--- config.mk ---
export PLATFORM = ihp-sg13g2
export DESIGN_NAME = uart_tx_fifo
export DESIGN_NICKNAME = d
export VERILOG_FILES = /design/src/rtl/uart_tx_fifo.sv
export SDC_FILE = /design/constraint.sdc
export NUM_CORES = 1
export LEC_CHECK = 0
export BUFFER_PORTS_ARGS = -buffer_cell sg13g2_buf_2
export CAP_MARGIN = 20
export CORE_ASPECT_RATIO = 0.8
export CORE_MARGIN = 24
export CORE_UTILIZATION = 45
export DETAILED_ROUTE_END_ITERATION = 10
export GPL_TIMING_DRIVEN = 1
export REMOVE_ABC_BUFFERS = 1
export SETUP_SLACK_MARGIN = 0.4
export SLEW_MARGIN = 20
export SYNTH_ARGS = -nofsm -noshare
export SYNTH_HDL_FRONTEND = slang
export SYNTH_SLANG_ARGS = --single-unit
--- constraint.sdc ---
create_clock -name clk -period 1.5 [get_ports clk]
set_input_delay 0.15 -clock clk [delete_from_list [all_inputs] [get_ports clk]]
set_output_delay 0.15 -clock clk [all_outputs]
set_load 0.005 [all_outputs]
--- src/rtl/uart_tx_fifo.sv ---
// Byte FIFO feeding a uart_tx: circular buffer plus a drain FSM that hands one
// byte at a time to the transmitter and waits out its busy handshake.
module uart_tx_fifo #(
   parameter int DEPTH = 16,
   parameter int AW    = 4
) (
   input  logic          clk,
   input  logic          rst_n,
   input  logic          wr_en,
   input  logic [7:0]    wr_data,
   input  logic          clr_ovf,
   input  logic          tx_busy,
   output logic          tx_send,
   output logic [7:0]    tx_data,
   output logic          full,
   output logic          empty,
   output logic [AW:0]   count,
   output logic          overflow
);

   typedef enum logic [1:0] {IDLE, SEND, WAIT_HI, WAIT_LO} state_t;

   localparam logic [AW:0]   FULL_CNT = (AW+1)'(DEPTH);
   localparam logic [AW:0]   CNT_ONE  = (AW+1)'(1'b1);
   localparam logic [AW-1:0] PTR_ONE  = AW'(1'b1);

   logic [7:0]    mem_r [DEPTH];
   logic [AW-1:0] wptr_r, rptr_r;
   logic [AW:0]   count_r, count_nxt_s;
   logic          full_r, empty_r, ovf_r, tx_send_r;
   logic [7:0]    tx_data_r;
   logic [1:0]    wait_cnt_r, wait_cnt_nxt_s;
   state_t        state_r, state_nxt_s;
   logic          pop_s, push_s, drop_s;

   // Drain FSM next-state; pop_s marks the IDLE cycle that loads a byte.
   always_comb begin
      state_nxt_s    = state_r;
      wait_cnt_nxt_s = wait_cnt_r;
      pop_s          = 1'b0;
      case (state_r)
         IDLE: begin
            if (!empty_r && !tx_busy) begin
               pop_s       = 1'b1;
               state_nxt_s = SEND;
            end else begin
               state_nxt_s = IDLE;
            end
         end
         SEND: begin
            wait_cnt_nxt_s = 2'd0;
            state_nxt_s    = WAIT_HI;
         end
         WAIT_HI: begin
            // Give up after four cycles without busy; the byte is not re-sent.
            if (tx_busy) begin
               wait_cnt_nxt_s = 2'd0;
               state_nxt_s    = WAIT_LO;
            end else if (wait_cnt_r == 2'd3) begin
               wait_cnt_nxt_s = 2'd0;
               state_nxt_s    = IDLE;
            end else begin
               wait_cnt_nxt_s = wait_cnt_r + 2'd1;
            end
         end
         WAIT_LO: begin
            if (!tx_busy) begin
               state_nxt_s = IDLE;
            end else begin
               state_nxt_s = WAIT_LO;
            end
         end
         default: begin
            state_nxt_s    = IDLE;
            wait_cnt_nxt_s = 2'd0;
         end
      endcase
   end

   // Write acceptance and occupancy; a pop frees the slot a full-FIFO write needs.
   always_comb begin
      push_s = wr_en && (!full_r || pop_s);
      drop_s = wr_en && !push_s;
      case ({push_s, pop_s})
         2'b10:   count_nxt_s = count_r + CNT_ONE;
         2'b01:   count_nxt_s = count_r - CNT_ONE;
         default: count_nxt_s = count_r;
      endcase
   end

   // Storage array, intentionally without reset.
   always_ff @(posedge clk) begin
      if (push_s) begin
         mem_r[wptr_r] <= wr_data;
      end
   end

   // Pointers, flags, FSM state and registered transmitter outputs.
   always_ff @(posedge clk or negedge rst_n) begin
      if (!rst_n) begin
         wptr_r     <= '0;
         rptr_r     <= '0;
         count_r    <= '0;
         full_r     <= 1'b0;
         empty_r    <= 1'b1;
         ovf_r      <= 1'b0;
         tx_send_r  <= 1'b0;
         tx_data_r  <= 8'h00;
         wait_cnt_r <= 2'd0;
         state_r    <= IDLE;
      end else begin
         if (push_s) begin
            wptr_r <= wptr_r + PTR_ONE;
         end
         if (pop_s) begin
            rptr_r    <= rptr_r + PTR_ONE;
            tx_data_r <= mem_r[rptr_r];
         end
         count_r <= count_nxt_s;
         full_r  <= (count_nxt_s == FULL_CNT);
         empty_r <= (count_nxt_s == '0);
         // A drop in the same cycle as clr_ovf wins.
         if (drop_s) begin
            ovf_r <= 1'b1;
         end else if (clr_ovf) begin
            ovf_r <= 1'b0;
         end
         tx_send_r  <= (state_nxt_s == SEND);
         wait_cnt_r <= wait_cnt_nxt_s;
         state_r    <= state_nxt_s;
      end
   end

   assign tx_send  = tx_send_r;
   assign tx_data  = tx_data_r;
   assign full     = full_r;
   assign empty    = empty_r;
   assign count    = count_r;
   assign overflow = ovf_r;

endmodule

--- ihp-sg13g2_excerpts/config.mk ---
# Some lines of ihp-sg13g2/config.mk
# The design's config.mk overrides what is set with ?=.
export DONT_USE_CELLS += \
sg13g2_lgcp_1 \
sg13g2_sighold \
sg13g2_slgcp_1 \
sg13g2_dfrbp_2
export CORE_MARGIN ?= 17.5
export PLACE_DENSITY ?= 0.65
export MIN_ROUTING_LAYER    ?= Metal2
export MAX_ROUTING_LAYER    ?= Metal5
--- ihp-sg13g2_excerpts/tech.lef ---
# Some lines of ihp-sg13g2/lef/sg13g2_tech.lef
LAYER Metal2
  TYPE ROUTING ;
  DIRECTION VERTICAL ;
  PITCH 0.48 ;
  WIDTH 0.20 ;
END Metal2
LAYER Metal3
  TYPE ROUTING ;
  DIRECTION HORIZONTAL ;
  PITCH 0.42 ;
  WIDTH 0.20 ;
END Metal3
LAYER Metal4
  TYPE ROUTING ;
  DIRECTION VERTICAL ;
  PITCH 0.48 ;
  WIDTH 0.20 ;
END Metal4
LAYER Metal5
  TYPE ROUTING ;
  DIRECTION HORIZONTAL ;
  PITCH 0.42 ;
  WIDTH 0.20 ;
END Metal5
# Some lines of ihp-sg13g2/lef/sg13g2_stdcell.lef
SITE CoreSite
  CLASS CORE ;
  SIZE 0.48 BY 3.78 ;
END CoreSite
--- ihp-sg13g2_excerpts/setRC.tcl ---
# Some lines of ihp-sg13g2/setRC.tcl
# kohm/um and pF/um, for estimates until the routed wires are extracted.
set_layer_rc -layer Metal2 -resistance 2.53519E-03 -capacitance 1.69121E-04
set_layer_rc -layer Metal3 -resistance 1.54329E-03 -capacitance 1.82832E-04
set_layer_rc -layer Metal4 -resistance 6.31424E-04 -capacitance 1.66454E-04
set_layer_rc -layer Metal5 -resistance 6.84051E-04 -capacitance 8.57431E-05
set_wire_rc -signal -resistance 2.07259E-03 -capacitance 1.73072E-04
set_wire_rc -clock -resistance 2.48603E-03 -capacitance 1.44812E-04
--- ihp-sg13g2_excerpts/cells.lib ---
/* Excerpt of the cell library that the flow read, with its values unchanged. Cells: for some kinds
   of gate, the type with the most instances after synthesis of the first run. It also covers part
   of the worst setup path after synthesis of the first run. Delay tables are given for some arcs of
   that path, cut to the rows and columns near its slews and loads. Of an arc's conditions, only
   those that set its delay on the path are kept. Further tables are examples, with their first few
   index points only. Everything else is left out. */
/* ihp-sg13g2/lib/sg13g2_stdcell_typ_1p20V_25C.lib */
library (sg13g2_stdcell_typ_1p20V_25C) {
  delay_model : table_lookup;
  capacitive_load_unit (1,pf);
  leakage_power_unit : "1pW";
  time_unit : "1ns";
  voltage_unit : "1V";
  nom_temperature : 25;
  nom_voltage : 1.2;
  operating_conditions (sg13g2_stdcell_typ_1p20V_25C) {
    process : 1;
    temperature : 25;
    voltage : 1.2;
  }
  lu_table_template (TIMING_DELAY_7x7ds1) {
    variable_1 : input_net_transition;
    variable_2 : total_output_net_capacitance;
  }
  power_lut_template (passive_POWER_7x1ds1) {
    variable_1 : input_transition_time;
  }
  cell (sg13g2_and4_1) {
    area : 14.5152;
    pin (X) {
      direction : "output";
      function : "(A*B*C*D)";
      timing () {
        related_pin : "D";
        timing_sense : positive_unate;
        timing_type : combinational;
        cell_rise (TIMING_DELAY_7x7ds1) {
          index_1 ("0.0186, 0.0966");
          index_2 ("0.001, 0.0234");
          values ( \
            "0.139669, 0.222515", \
            "0.167619, 0.250848" \
          );
        }
      }
    }
    pin (A) {
      direction : "input";
      capacitance : 0.00236977;
      rise_capacitance : 0.0023564;
      fall_capacitance : 0.00238314;
    }
    pin (B) {
      direction : "input";
      capacitance : 0.00249579;
      rise_capacitance : 0.00253026;
      fall_capacitance : 0.00246131;
    }
    pin (C) {
      direction : "input";
      capacitance : 0.00249119;
      rise_capacitance : 0.00253497;
      fall_capacitance : 0.00244741;
    }
    pin (D) {
      direction : "input";
      capacitance : 0.00249915;
      rise_capacitance : 0.00255237;
      fall_capacitance : 0.00244592;
    }
  }
  cell (sg13g2_buf_1) {
    area : 7.2576;
    cell_leakage_power : 110.317;
    pin (X) {
      direction : "output";
      function : "A";
    }
    pin (A) {
      direction : "input";
      capacitance : 0.00226339;
      rise_capacitance : 0.00229273;
      fall_capacitance : 0.00223405;
    }
  }
  cell (sg13g2_buf_8) {
    area : 23.5872;
    pin (X) {
      direction : "output";
      function : "A";
      timing () {
        related_pin : "A";
        timing_sense : positive_unate;
        timing_type : combinational;
        cell_fall (TIMING_DELAY_7x7ds1) {
          index_1 ("0.0186, 0.0966, 0.174");
          index_2 ("0.001, 0.1872");
          values ( \
            "0.0630408, 0.128584", \
            "0.100198, 0.166951", \
            "0.124937, 0.193854" \
          );
        }
      }
    }
    pin (A) {
      direction : "input";
      capacitance : 0.00856578;
      rise_capacitance : 0.00870885;
      fall_capacitance : 0.00842272;
    }
  }
  cell (sg13g2_dfrbpq_1) {
    area : 48.9888;
    cell_leakage_power : 510.516;
    pin (Q) {
      direction : "output";
      function : "IQ";
      timing () {
        related_pin : "CLK";
        timing_sense : non_unate;
        timing_type : rising_edge;
        cell_fall (TIMING_DELAY_7x7ds1) {
          index_1 ("0.0186, 0.0966");
          index_2 ("0.001, 0.0234");
          values ( \
            "0.154285, 0.209118", \
            "0.191894, 0.246853" \
          );
        }
      }
    }
    pin (CLK) {
      direction : "input";
      capacitance : 0.00276968;
      rise_capacitance : 0.00296935;
      fall_capacitance : 0.00253673;
      internal_power () {
        rise_power (passive_POWER_7x1ds1) {
          index_1 ("0.0186, 0.0966, 0.174");
          values ( \
            "0.0110468, 0.0106605, 0.0106869" \
          );
        }
      }
    }
    pin (D) {
      direction : "input";
      capacitance : 0.00141962;
      rise_capacitance : 0.00140953;
      fall_capacitance : 0.00142972;
    }
    pin (RESET_B) {
      direction : "input";
      capacitance : 0.00508666;
      rise_capacitance : 0.00509659;
      fall_capacitance : 0.00507838;
    }
    ff (IQ,IQN) {
      clear : "RESET_B'";
      clocked_on : "CLK";
      next_state : "D";
    }
  }
  cell (sg13g2_mux2_1) {
    area : 18.144;
    cell_leakage_power : 246.339;
    pin (X) {
      direction : "output";
      function : "(!S*A0)+(S*A1)";
      timing () {
        related_pin : "S";
        timing_sense : negative_unate;
        timing_type : combinational;
        when : "(A0 * !A1)";
        cell_rise (TIMING_DELAY_7x7ds1) {
          index_1 ("0.0186, 0.0966");
          index_2 ("0.001, 0.0234");
          values ( \
            "0.115562, 0.184804", \
            "0.148863, 0.218209" \
          );
        }
      }
    }
    pin (A0) {
      direction : "input";
      capacitance : 0.00278055;
      rise_capacitance : 0.00282301;
      fall_capacitance : 0.00273808;
    }
    pin (A1) {
      direction : "input";
      capacitance : 0.00288461;
      rise_capacitance : 0.0029269;
      fall_capacitance : 0.00284232;
    }
    pin (S) {
      direction : "input";
      capacitance : 0.00505031;
      rise_capacitance : 0.00509659;
      fall_capacitance : 0.00500403;
    }
  }
  cell (sg13g2_nand2_1) {
    area : 7.2576;
    cell_leakage_power : 81.2456;
    pin (Y) {
      direction : "output";
      function : "!(A*B)";
    }
    pin (A) {
      direction : "input";
      capacitance : 0.00288593;
      rise_capacitance : 0.00292764;
      fall_capacitance : 0.00284422;
    }
    pin (B) {
      direction : "input";
      capacitance : 0.00297812;
      rise_capacitance : 0.00309603;
      fall_capacitance : 0.0028602;
    }
  }
  cell (sg13g2_o21ai_1) {
    area : 9.072;
    cell_leakage_power : 126.64;
    pin (Y) {
      direction : "output";
      function : "!((A1+A2)*B1)";
      timing () {
        related_pin : "A1";
        timing_sense : negative_unate;
        timing_type : combinational;
        cell_rise (TIMING_DELAY_7x7ds1) {
          index_1 ("0.0186, 0.0966");
          index_2 ("0.001, 0.0234, 0.039");
          values ( \
            "0.0668415, 0.223627, 0.330984", \
            "0.0953483, 0.256032, 0.363672" \
          );
        }
      }
    }
    pin (A1) {
      direction : "input";
      capacitance : 0.00337155;
      rise_capacitance : 0.00346418;
      fall_capacitance : 0.00327892;
    }
    pin (A2) {
      direction : "input";
      capacitance : 0.0033406;
      rise_capacitance : 0.00352754;
      fall_capacitance : 0.00315366;
    }
    pin (B1) {
      direction : "input";
      capacitance : 0.00320963;
      rise_capacitance : 0.00329962;
      fall_capacitance : 0.00311964;
    }
  }
  cell (sg13g2_or2_1) {
    area : 9.072;
    pin (X) {
      direction : "output";
      function : "(A+B)";
      timing () {
        related_pin : "B";
        timing_sense : positive_unate;
        timing_type : combinational;
        cell_fall (TIMING_DELAY_7x7ds1) {
          index_1 ("0.0186, 0.0966");
          index_2 ("0.001, 0.0234");
          values ( \
            "0.0860163, 0.150795", \
            "0.117977, 0.183621" \
          );
        }
      }
    }
    pin (A) {
      direction : "input";
      capacitance : 0.00246875;
      rise_capacitance : 0.0024593;
      fall_capacitance : 0.00247819;
    }
    pin (B) {
      direction : "input";
      capacitance : 0.00229712;
      rise_capacitance : 0.00234896;
      fall_capacitance : 0.00224527;
    }
  }
}
# Word level (Yosys, flattened, before mapping)
# Memories as Yosys holds them, arrays and structs flattened. A register that Yosys moved wholly into a read port is not among the register bits.
# Cells that the tools add are included.
dict set report totals {
  reg_bits 21
  ram_bits 128
  in_bits 13
  out_inout_bits 17
  memories 1
}
dict set report op_classes {
  n_addsub 5
  eq_ne 8
  n_mux 15
  n_reduce_logical 13
}
# name words width rd rd_clocked_by_memory_dff write_ports line_no
set memory_table {}
lappend memory_table {mem_r 16 8 1 1 1 27} ;# logic [7:0] mem_r [DEPTH];
# operator count
set ops {}
lappend ops {{two-way mux 2 bit} 5}
lappend ops {{one-hot mux 5 bit (2 select lines)} 1}
lappend ops {{adder 4 x 1 -> 4 bit (second input constant)} 2}
lappend ops {{equality test 2 bit (second input constant)} 4}
lappend ops {{one-hot mux 2 bit (4 select lines)} 1}
lappend ops {{two-way mux 1 bit} 7}
lappend ops {{equality test 2 x 1 -> 1 bit (second input constant)} 3}
lappend ops {{adder 5 x 1 -> 5 bit (second input constant)} 1}
lappend ops {{equality test 5 bit (second input constant)} 1}
lappend ops {{logical NOT 1 bit} 5}
lappend ops {{logical NOT 5 bit} 1}
lappend ops {{subtractor 5 x 1 -> 5 bit (second input constant)} 1}
lappend ops {{one-hot mux 2 bit (2 select lines)} 1}
lappend ops {{nonzero test 2 bit} 2}
lappend ops {{logical AND 1 bit} 3}
lappend ops {{adder 2 x 1 -> 2 bit (second input constant)} 1}
lappend ops {{logical NOT 2 bit} 1}
lappend ops {{logical OR 1 bit} 1}

# Longest topological paths before layout
# Gate-level depths: netlist of the first run.
dict set report depth {
  depth_word 9
  ltp_mapped 9
  ltp_nobuf 6
}

# Least setup slack after synthesis of the first run
# No wires, ideal clock.
dict set report synth_path {
  path_kind {register to register}
  startpoint {reg state_r[0]}
  endpoint {mem mem_r[15][0]}
  setup_time_ns 0.118
  arrival_ns 1.135
  slack_ns 0.247
  path_stages_with_launch 10
  n_path_buf 4
  period_less_slack_ns 1.253
  path_cell_list {dfrbpq_1 buf_8 or2_1 o21ai_1 buf_4 and4_1 buf_8 nand3_1 buf_4 mux2_1}
}
dict set report synth_via {
  elab_chain_len 6
}
# item line_no
set synth_rtl {}
lappend synth_rtl {{from (decl)} 33} ;# state_t state_r, state_nxt_s;
lappend synth_rtl {{from (signal assigned)} 130} ;# state_r <= state_nxt_s;
lappend synth_rtl {{logical NOT 2 bit} 41} ;# case (state_r)
lappend synth_rtl {{two-way mux 1 bit} 41}
lappend synth_rtl {{logical OR 1 bit} 82} ;# push_s = wr_en && (!full_r || pop_s);
lappend synth_rtl {{logical AND 1 bit} 82}
lappend synth_rtl {{two-way mux 1 bit} 93} ;# if (push_s) begin
lappend synth_rtl {{two-way mux 1 bit (not written as such)} 94} ;# mem_r[wptr_r] <= wr_data;
lappend synth_rtl {{to (decl)} 27}
# No other way between the ends.

# Worst setup path after layout of the first run
dict set report layout_path {
  startpoint {reg state_r[0]}
  endpoint {mem mem_r[2][5]}
}
# Same word-level chain as after synthesis.

# The excerpt's cells in the synthesized netlist of the first run
# lib_cell count area_um2
set synth_cell_usage {}
lappend synth_cell_usage {dfrbpq_1 157 7691.2}
lappend synth_cell_usage {mux2_1 140 2540.2}
lappend synth_cell_usage {buf_1 26 188.7}
lappend synth_cell_usage {o21ai_1 18 163.3}
lappend synth_cell_usage {nand2_1 18 130.6}
lappend synth_cell_usage {buf_8 6 141.5}
lappend synth_cell_usage {or2_1 5 45.4}
lappend synth_cell_usage {and4_1 3 43.5}
lappend synth_cell_usage {{types not in the excerpt (18)} 146 2371.3}
lappend synth_cell_usage {total 519 13315.7}

# Worst setup path after synthesis of the first run, arc by arc
# No wires, ideal clock.
dict set report synth_path_start {
  path_kind {register to register}
  launch_clk_at_ns 0.0000
}
# lib_cell pins edges input_slew_ns fanout load_cap_pF arc_delay_ns
set synth_arcs {}
lappend synth_arcs {dfrbpq_1 CLK->Q rise->fall 0.0000 1 0.0084 0.1635}
lappend synth_arcs {buf_8 A->X fall->fall 0.0358 7 0.0186 0.0775}
lappend synth_arcs {or2_1 B->X fall->fall 0.0232 2 0.0064 0.1036}
lappend synth_arcs {o21ai_1 A1->Y fall->rise 0.0379 1 0.0039 0.0940}
lappend synth_arcs {buf_4 A->X rise->rise 0.0771 7 0.0211 0.1187}
lappend synth_arcs {and4_1 D->X rise->rise 0.0403 1 0.0087 0.1760}
lappend synth_arcs {buf_8 A->X rise->rise 0.0618 6 0.0204 0.0844}
lappend synth_arcs {nand3_1 C->Y rise->fall 0.0257 1 0.0036 0.0749}
lappend synth_arcs {buf_4 A->X fall->fall 0.0695 8 0.0400 0.1142}
lappend synth_arcs {mux2_1 S->X fall->rise 0.0460 1 0.0014 0.1285}
dict set report synth_path_end {
  arrival_ns 1.1354
  required_ns 1.3822
  slack_ns 0.2468
}

==> flow_summary.yaml, run 1 <==
status:
  status: "finished, violations left"
  violations: "fanout limit"
hold_path:
  worstHoldPathType: "in -> reg"
  min_path_cells: 2
pwr:
  p_total_mw: 18.3
  powerDensity_mw_per_mm2: 1090
  sequentialPowerShare: 0.503
  power_frac_clock: 0.250
  power.internal_mw: 14.4
  p_sw_mw: 3.88
  leakage_nw: 911
  ir_drop_mv: 12.1
  combPwrFrac: 0.247
  swShare: 0.212
final_layout:
  mostFrequentLayoutCells: "dfrbpq_1, mux2_1, tiehi"
  layout.cells.non_filler: 765
  utilization: 0.576
  area_delta_synth_final_pct: 25.6
  finalInstanceArea_sq_mm: 0.0167
  antennaDiodeCount: 0
  drive_gt1_frac: 0.192
  layout_commonest_cell: "dfrbpq_1"
  final_nets: 777
  seq_area_sq_mm: 0.00770
  nFillCells: 1414
  multi_input_area_sq_mm: 0.00503
synth:
  synth.area.top_cells: "dfrbpq_1, mux2_1, mux4_1, buf_1, buf_4"
  synth_area_sq_mm: 0.0133
  yosysWarnings: 1
  synthMuxAreaShare: 0.282
  yosys.area_share.simple: 0.0499
  netlist.area_leader.share: 0.578
  synth_cell_types: 26
  syn_inst: 519
  seq_area_frac_synth: 0.578
  synth_compound_area_frac: 0.0267
  synth_comb_area_leader: "multiplexers"
  synth_top_cell_by_area: "dfrbpq_1"
  syn_avg_cell_area_sq_um: 25.7
  ys_seq_elements: 157
  synth-xor-area-share: 0.0142
timing:
  slew_violations: 0
  finalCritPeriodShare: 0.875
  min_period_ns: 1.31
  finalHoldViolations: 0
  rsz0062_at_grt: "yes"
  tightest_slew_ns: 0.277
  fmax_ghz: 0.762
  slew_headroom: 0.890
  fanout_violations: 1
  clock_skew_ns: 0.00523
  setup_viol: 0
  worst_slack_ns: 0.188
critical_path:
  cp_data_required_time_ns: 1.75
  r2r-end: "mem_r[2][5]"
  critPathKind: "reg -> reg"
  r2r-start: "state_r[0]"
  startpoint: "state_r[0]"
  cp-end-kind: "flop"
  crit_fanout: 5
  endpoint: "mem_r[2][5]"
  cp.arrival_ns: 1.56
  worstSetupStartpointType: "flop"
  reg2reg_depth: 9
  r2r_slack_ns: 0.19
detailed_routing:
  finalWirelength_um: 23200
  postRouteAntennaNets: 0
  viasPerCell: 5.82
  drcViolationCount: 0
  top_layer: "Metal5"
  dr_wl_metal3_um: 10700
  drtIter0Drc: 127
  via_count: 4453
  wl_metal4_um: 339
  wl_metal2_um: 12100
  drt-pass1-iter-count: 4
  wire_per_inst_um: 30.3
placement:
  place_area_sq_mm: 0.0144
  dpl.cell_count: 691
  dp_slack_ns: -0.0876
  dp_hpwl_um: 16800
  port-buffer-count: 29
  gp_congestion: 0.467
floorplanning:
  rows: 40
  die_w_um: 240
  die_h_um: 202
  dieArea_sq_mm: 0.0485
  taps: 0
  coreArea_sq_mm: 0.0290
  io-pin-count: 30
  initial_core_util: 0.459
global_routing:
  overflow: 0
  grtUsageTotal: 0.0643
  grt_pass1_wl_um: 35500
  grt_max_degree: 17
  antenna_found_initial: 0
  grt_pass1_vias: 4896
clocking:
  clock-sinks: 157
  cts_tree: "done"
  root_buffer: "buf_8"
  ctsLongestPathBuffers: 3
  cts_made_buffers: 49
  clkTransAtPathRegs_ns: 0.03
  clk_latency_ns: 0.37
  htree_levels: 5
job:
  cap_viol_max_count: 0
[synth_stat cells (all sizes together)]
master,n
a22oi,4
tiehi,1
a21o,1
nand3,7
or2,5
buf,54
xor2,1
nand2,19
and3,5
and4,3
inv,10
nor2b,7
o21ai,18
nor3,2
nand4,4
xnor2,12
nor2,10
nand2b,12
dfrbpq,157
a21oi,15
mux4,32
mux2,140
[metal layers]
| layer | vias up | GRT usage |
|---|---|---|
| Metal1 | 2373 | - |
| Metal2 | 2024 | 0.148 |
| Metal3 | 54 | 0.111 |
| Metal4 | 2 | 0.00239 |
| Metal5 | - | 0 |
[what timing repair did]
action,4_1_cts,5_1_grt
gates cloned,0,0
pin swaps,8,3
hold buffers,6,0
endpoints found under the setup margin,146,146
gates resized for setup,74,27
endpoints found under the hold margin,13,0
setup buffers,9,7
[state kept, by name, indices dropped and copies added (netlist names)]
register,cells
full,1
rptr_r,4
tx_data,8
tx_send,1
wptr_r,4
wait_cnt_r,2
empty,1
mem_r,128
overflow,1
state_r,2
count,5
[power groups by stage]
| stage | Clock (mW) | Combinational (mW) | Sequential (mW) |
|---|---|---|---|
| floorplan | 0 | 2.97 | 9.15 |
| global placement | 0 | 4.04 | 9.17 |
| detailed placement | 0 | 4.11 | 9.22 |
| CTS | 4.62 | 4.37 | 9.21 |
| global route | 4.80 | 4.86 | 9.37 |
| finish | 4.58 | 4.51 | 9.19 |
[layout make-up]
type                            count  share of cell area
Multi-Input combinational cell    297               0.301
Clock buffer                       49              0.0899
Tie cell                          128              0.0555
Sequential cell                   157               0.460
Clock inverter                      3            0.000976
Inverter                           10             0.00358
Timing Repair Buffer              121              0.0886
[worst max-delay path, cell delays in order, from the launching register on]
cell and delay (ns):
dfrbpq_1 0.17, or2_1 0.11, o21ai_1 0.09, buf_2 0.12, buf_1 0.08, nand4_1 0.12
buf_1 0.11, nand2b_2 0.14, buf_8 0.12, mux2_1 0.13
[stage by stage]
step	setup TNS [ns]	hold slack, ns
finish	0	0.0223
CTS	0	0.00407
global route	0	0.00701
detailed placement	-0.469	0.286
floorplan	-1.70	0.247
global placement	-0.348	0.289
[kinds of logic after synthesis]
logic type | after synthesis
and+or+nand+nor | 74
xor gates and xnor gates | 13
other | 1
AOI/OAI and AO/OA | 38
DFF | 157
muxes | 172
buffers and inverters | 64
[how the worst min path moves through the flow]
stage | from | end | slack, ns
6_report | wr_data[1] | mem_r[2][1] | 0.02
5_1_grt | wr_data[1] | mem_r[2][1] | 0.007
4_1_cts | wr_data[1] | mem_r[2][1] | 0.004
3_5_place_dp | overflow | overflow | 0.29
3_3_place_gp | overflow | overflow | 0.29
2_1_floorplan | rst_n | count[0] | 0.25
No activity file was read; power rests on OpenSTA's default activity.
==> run 2: changes to the inputs <==
CORE_UTILIZATION = 40   (was 45)
CTS_BUF_LIST = sg13g2_buf_8   (was default)
GPL_TIMING_DRIVEN = default   (was 1)
==> run 2 against run 1 <==
The run still ends with fanout limit unresolved. Utilization decreased by 7.7 points. Clock power decreased by 20%. Sequential share of layout area increased by 1.7 points. Wire length decreased by 0.61%. Flip-flop and latch count unchanged. Global-route usage decreased by 0.51 points.
==> flow_summary.yaml, run 2 (synthesis results as in run 1) <==
global_routing:
  overflow: 0
  grt_pass1_vias: 4853
  antenna_found_initial: 0
  grtUsageTotal: 0.0593
  grt_max_degree: 17
  grt_pass1_wl_um: 35500
critical_path:
  cp_data_required_time_ns: 1.68
  worst-path-buf-inv: 2
  worstSetupStartpointType: "flop"
  crit_chain: "or2_1 > o21ai_1 > buf_2 > nand4_1 > buf_2 > or2_2 > mux2_1"
  crit_family: "simple AND/OR/NAND/NOR gates"
  crit_fanout: 8
  cpPeakStageDelay_ns: 0.23
  path_common_cell: "buf_2"
  cp-end-kind: "flop"
  crit_slowest_cell: "or2_2"
  critPathKind: "reg -> reg"
  cp.arrival_ns: 1.43
pwr:
  swShare: 0.213
  powerDensity_mw_per_mm2: 1070
  p_total_mw: 17.2
  leakage_nw: 1130
  sequentialPowerShare: 0.532
  ir_drop_mv: 12.2
  power.internal_mw: 13.5
  combPwrFrac: 0.254
  p_sw_mw: 3.67
  power_frac_clock: 0.214
detailed_routing:
  wl_metal4_um: 158
  drcViolationCount: 0
  viasPerCell: 5.91
  via_count: 4430
  dr_wl_metal3_um: 10900
  drt-pass1-iter-count: 4
  drtIter0Drc: 136
  finalWirelength_um: 23000
  wire_per_inst_um: 30.7
  wl_metal2_um: 11900
  postRouteAntennaNets: 0
final_layout:
  nFillCells: 1716
  multi_input_area_sq_mm: 0.00504
  area_delta_synth_final_pct: 21.0
  drive_gt1_frac: 0.188
  layout.cells.non_filler: 749
  largest_reg_flops: 128
  utilization: 0.499
  finalInstanceArea_sq_mm: 0.0161
  mostFrequentLayoutCells: "dfrbpq_1, mux2_1, tiehi"
  seq_area_sq_mm: 0.00770
  layout_commonest_cell: "dfrbpq_1"
  final_nets: 761
  largest_register: "mem_r"
  antennaDiodeCount: 0
placement:
  port-buffer-count: 29
  dp_slack_ns: -0.0296
  place_area_sq_mm: 0.0144
  gp_congestion: 0.467
  dpl.cell_count: 689
  dp_hpwl_um: 16700
clocking:
  clock-sinks: 157
  ctsLongestPathBuffers: 3
  root_buffer: "buf_8"
  clk_latency_ns: 0.31
  cts_tree: "done"
  cts_hold_buf: 0
  cts_made_buffers: 49
  htree_levels: 5
  clkTransAtPathRegs_ns: 0.02
timing:
  slew_violations: 0
  slew_headroom: 0.900
  worst_slack_ns: 0.246
  rsz0062_at_grt: "yes"
  fin_hold_ws_ns: 0.0372
  finalCritPeriodShare: 0.836
  finalHoldViolations: 0
  tns_ns: 0
  fmax_ghz: 0.797
  min_period_ns: 1.25
  setup_viol: 0
  clock_skew_ns: 0.00786
  fanout_violations: 1
  tightest_slew_ns: 0.250
job:
  cap_viol_max_count: 0
floorplanning:
  die_w_um: 252
  io-pin-count: 30
  taps: 0
  coreArea_sq_mm: 0.0323
  rows: 42
  dieArea_sq_mm: 0.0532
  initial_core_util: 0.412
  die_h_um: 211
status:
  status: "finished, violations left"
  violations: "fanout limit"
hold_path:
  worstHoldPathType: "in -> reg"
run 2: cell count changes in the layout (fill, tap and decap cells not counted), sizes merged:
cell,before,now
buf,164,154
dlygate4sd3,6,0
run 2: worst min-delay path: cells and delay by family:
kind                   cells  cell delay [ns]
AOI/OAI and AO/OA          1             0.04
buffers and inverters      1             0.05
and+or+nand+nor            1             0.07
run 2: layer usage:
layer,up-vias,global-route usage,part of all wire
Metal3,35,0.105,0.47
Metal2,2043,0.134,0.52
Metal5,-,0,0
Metal1,2352,-,-
Metal4,0,0.000244,0.0069
run 2: power groups by stage:
stage,combinational [mW],clock (mW),sequential (mW)
floorplan,2.97,0,9.15
global placement,4.00,0,9.14
detailed placement,4.08,0,9.20
CTS,4.31,3.71,9.17
global route,4.70,3.90,9.33
finish,4.37,3.68,9.16
run 2: repair_timing:
action | 4_1_cts | 5_1_grt
resized for setup | 67 | 18
setup endpoints to repair | 145 | 144
pin swaps | 8 | 8
setup buffers | 5 | 3
run 2: worst paths after layout:
path	startpoint	to	slack, ns	depth (start not counted)
worst min register to register	overflow	overflow	0.29	2
worst max register to register	state_r[0]	mem_r[12][0]	0.25	7
min in group asynchronous	rst_n	wait_cnt_r[1]	0.09	1
worst min-delay path	clr_ovf	overflow	0.04	3
worst max-delay path	state_r[0]	mem_r[12][0]	0.25	7
max in group asynchronous	rst_n	tx_data[6]	1.09	2
run 2: final cells by class:
class,count,area share
Timing Repair Buffer,105,0.0758
Multi-Input combinational cell,297,0.313
Tie cell,128,0.0576
Clock buffer,49,0.0717
Sequential cell,157,0.478
Clock inverter,3,0.00101
Inverter,10,0.00372
==> run 3: changes to the inputs <==
clock period = 1.2 ns   (was 1.5 ns; I/O delays follow)
==> run 3 against run 2 <==
The flow finishes with violations (fanout limit, setup timing). Clock skew is 0.0018 ns lower. Register-to-register slack worse by 0.29 ns. Setup slack worse by 0.29 ns. Die area stayed put. First-iteration DRC count is 3.7% lower. Flip-flop and latch count stayed put. Sequential share of layout area is 0.97 points lower. Power is 27% higher. Final area is 2.2% higher. Global-route usage is 0.062 points lower. Via count is 1.3% lower. Final cell count is 1.9% higher. Critical path type unchanged.
==> flow_summary.yaml, run 3 (synthesis results as in run 1) <==
status:
  status: "finished, violations left"
  violations: "fanout limit, setup timing"
timing:
  worst_slack_ns: -0.0421
  clock_skew_ns: 0.00605
  slew_headroom: 0.897
  rsz0062_at_grt: "yes"
  tightest_slew_ns: 0.259
  setup_viol: 42
  tns_ns: -0.527
  slew_violations: 0
  fmax_ghz: 0.805
  min_period_ns: 1.24
  finalCritPeriodShare: 1.04
  fanout_violations: 1
  finalHoldViolations: 0
final_layout:
  drive_gt1_frac: 0.208
  mostFrequentLayoutCells: "dfrbpq_1, mux2_1, tiehi"
  final_nets: 775
  antennaDiodeCount: 0
  largest_register: "mem_r"
  layout_commonest_cell: "dfrbpq_1"
  finalInstanceArea_sq_mm: 0.0165
  area_delta_synth_final_pct: 23.7
  nFillCells: 1722
  largest_reg_flops: 128
global_routing:
  grt_pass1_vias: 4905
  grtUsagemetal4: 0
  grt_pass1_wl_um: 35200
  overflow: 0
  grt_util_metal2: 0.133
  antenna_found_initial: 0
  grtUsagemetal3: 0.104
  grt.busiest_layer: "Metal2"
  grtUsageTotal: 0.0587
  grt_max_degree: 17
detailed_routing:
  finalWirelength_um: 23000
  drt-pass1-iter-count: 4
  wire_per_inst_um: 30.2
  viasPerCell: 5.73
  wl_metal4_um: 49
  drcViolationCount: 0
  via_count: 4374
  postRouteAntennaNets: 0
  wl_metal2_um: 12100
  dr_wl_metal3_um: 10800
  drtIter0Drc: 131
critical_path:
  crit_slowest_cell: "and4_2"
  critPathKind: "reg -> reg"
  r2r-start: "state_r[0]"
  crit_family: "simple AND/OR/NAND/NOR gates"
  worst-path-buf-inv: 2
  crit_fanout: 8
  reg2reg_depth: 7
  r2r-end: "mem_r[15][6]"
  cp.arrival_ns: 1.42
  cpPeakStageDelay_ns: 0.23
  r2r_slack_ns: -0.04
  crit_chain: "or2_1 > o21ai_1 > buf_2 > and4_2 > nand3_1 > buf_4 > mux2_1"
  cp_data_required_time_ns: 1.38
  cp-end-kind: "flop"
  worstSetupStartpointType: "flop"
hold_path:
  worstHoldEndpoint: "mem_r[11][1]"
  min_path_cells: 2
  min_from: "wr_data[1]"
  worstHoldPathType: "in -> reg"
clocking:
  root_buffer: "buf_8"
  cts_made_buffers: 49
  ctsLongestPathBuffers: 3
  cts_tree: "done"
  htree_levels: 5
  clkTransAtPathRegs_ns: 0.03
  clk_latency_ns: 0.31
  clock-sinks: 157
floorplanning:
  io-pin-count: 30
  die_h_um: 211
  coreArea_sq_mm: 0.0323
  dieArea_sq_mm: 0.0532
  taps: 0
  rows: 42
  die_w_um: 252
  initial_core_util: 0.412
pwr:
  ir_drop_mv: 9.39
  leakage_nw: 1110
  powerDensity_mw_per_mm2: 1330
job:
  cap_viol_max_count: 0
placement:
  dp_hpwl_um: 17100
  gp_congestion: 0.475
  place_area_sq_mm: 0.0149
  port-buffer-count: 29
[run 3: cell types whose count changed in the layout (fill, tap and decap cells not counted), moves of 3 or more]
cell | previous run | this run
a21oi_2 | 1 | 8
dfrbpq_2 | 3 | 8
buf_2 | 41 | 38
buf_1 | 36 | 39
buf_8 | 69 | 75
buf_4 | 8 | 12
dfrbpq_1 | 154 | 149
a21oi_1 | 14 | 7
[run 3: final cells by class]
cell class / instances / area, sq um / share of cell area
tie: 128 / 929 / 0.0564
inverter: 10 / 56.2 / 0.00342
sequential: 157 / 7710 / 0.468
multi-input combinational: 297 / 5070 / 0.308
clock buffer: 49 / 1160 / 0.0702
timing repair buffer: 119 / 1540 / 0.0934
clock inverter: 3 / 16.3 / 0.000992
[run 3: how the worst max path moves through the flow]
stage,start,endpoint,slack (ns),depth (start not counted)
6_report,state_r[0],mem_r[15][6],-0.04,7
5_1_grt,state_r[0],mem_r[15][6],-0.12,7
4_1_cts,state_r[0],mem_r[4][4],-0.03,8
3_5_place_dp,tx_busy,mem_r[4][6],-0.08,9
3_3_place_gp,tx_busy,mem_r[4][7],-0.11,9
2_1_floorplan,rptr_r[0],tx_data[1],-0.55,5
[run 3: worst register-to-register path: cells and delay by family (launching register included)]
kind                   cells  stage delay (ns)
DFF                        1             0.17
buffers and inverters      2             0.25
muxes                      1             0.15
and+or+nand+nor            3             0.45
AOI/OAI and AO/OA          1             0.09
[run 3: timing repair]
action / 4_1_cts / 5_1_grt
setup buffers: 4 / 3
resized for setup: 34 / 26
endpoints found under the hold margin: 1 / 1
hold buffers: 1 / 1
setup endpoints to repair: 155 / 161
pin swaps: 11 / 4
cloned: 0 / 0
[run 3: per-stage QoR]
step	cells	utilization	hold WS, ns	setup slack (ns)	total power, mW
6_report	763	0.510	0.0335	-0.0421	21.8
5_1_grt	763	0.510	0.00810	-0.121	22.8
4_1_cts	759	0.504	0.00514	-0.0287	21.8
3_5_place_dp	702	0.460	0.294	-0.0813	16.9
3_3_place_gp	702	0.460	0.293	-0.107	16.7
2_1_floorplan	592	-	0.217	-0.547	15.2
[run 3: report_power, final]
group | internal, mW | switching, mW | total (mW)
Clock | 2.99 | 1.58 | 4.57
Combinational | 3.76 | 2.05 | 5.81
Sequential | 10.5 | 1.00 | 11.5
[run 3: metal layers]
| metal | up-vias | share of wire |
|---|---|---|
| Metal1 | 2376 | - |
| Metal2 | 1976 | 0.53 |
| Metal3 | 20 | 0.47 |
| Metal4 | 2 | 0.0021 |
| Metal5 | - | 0.00013 |
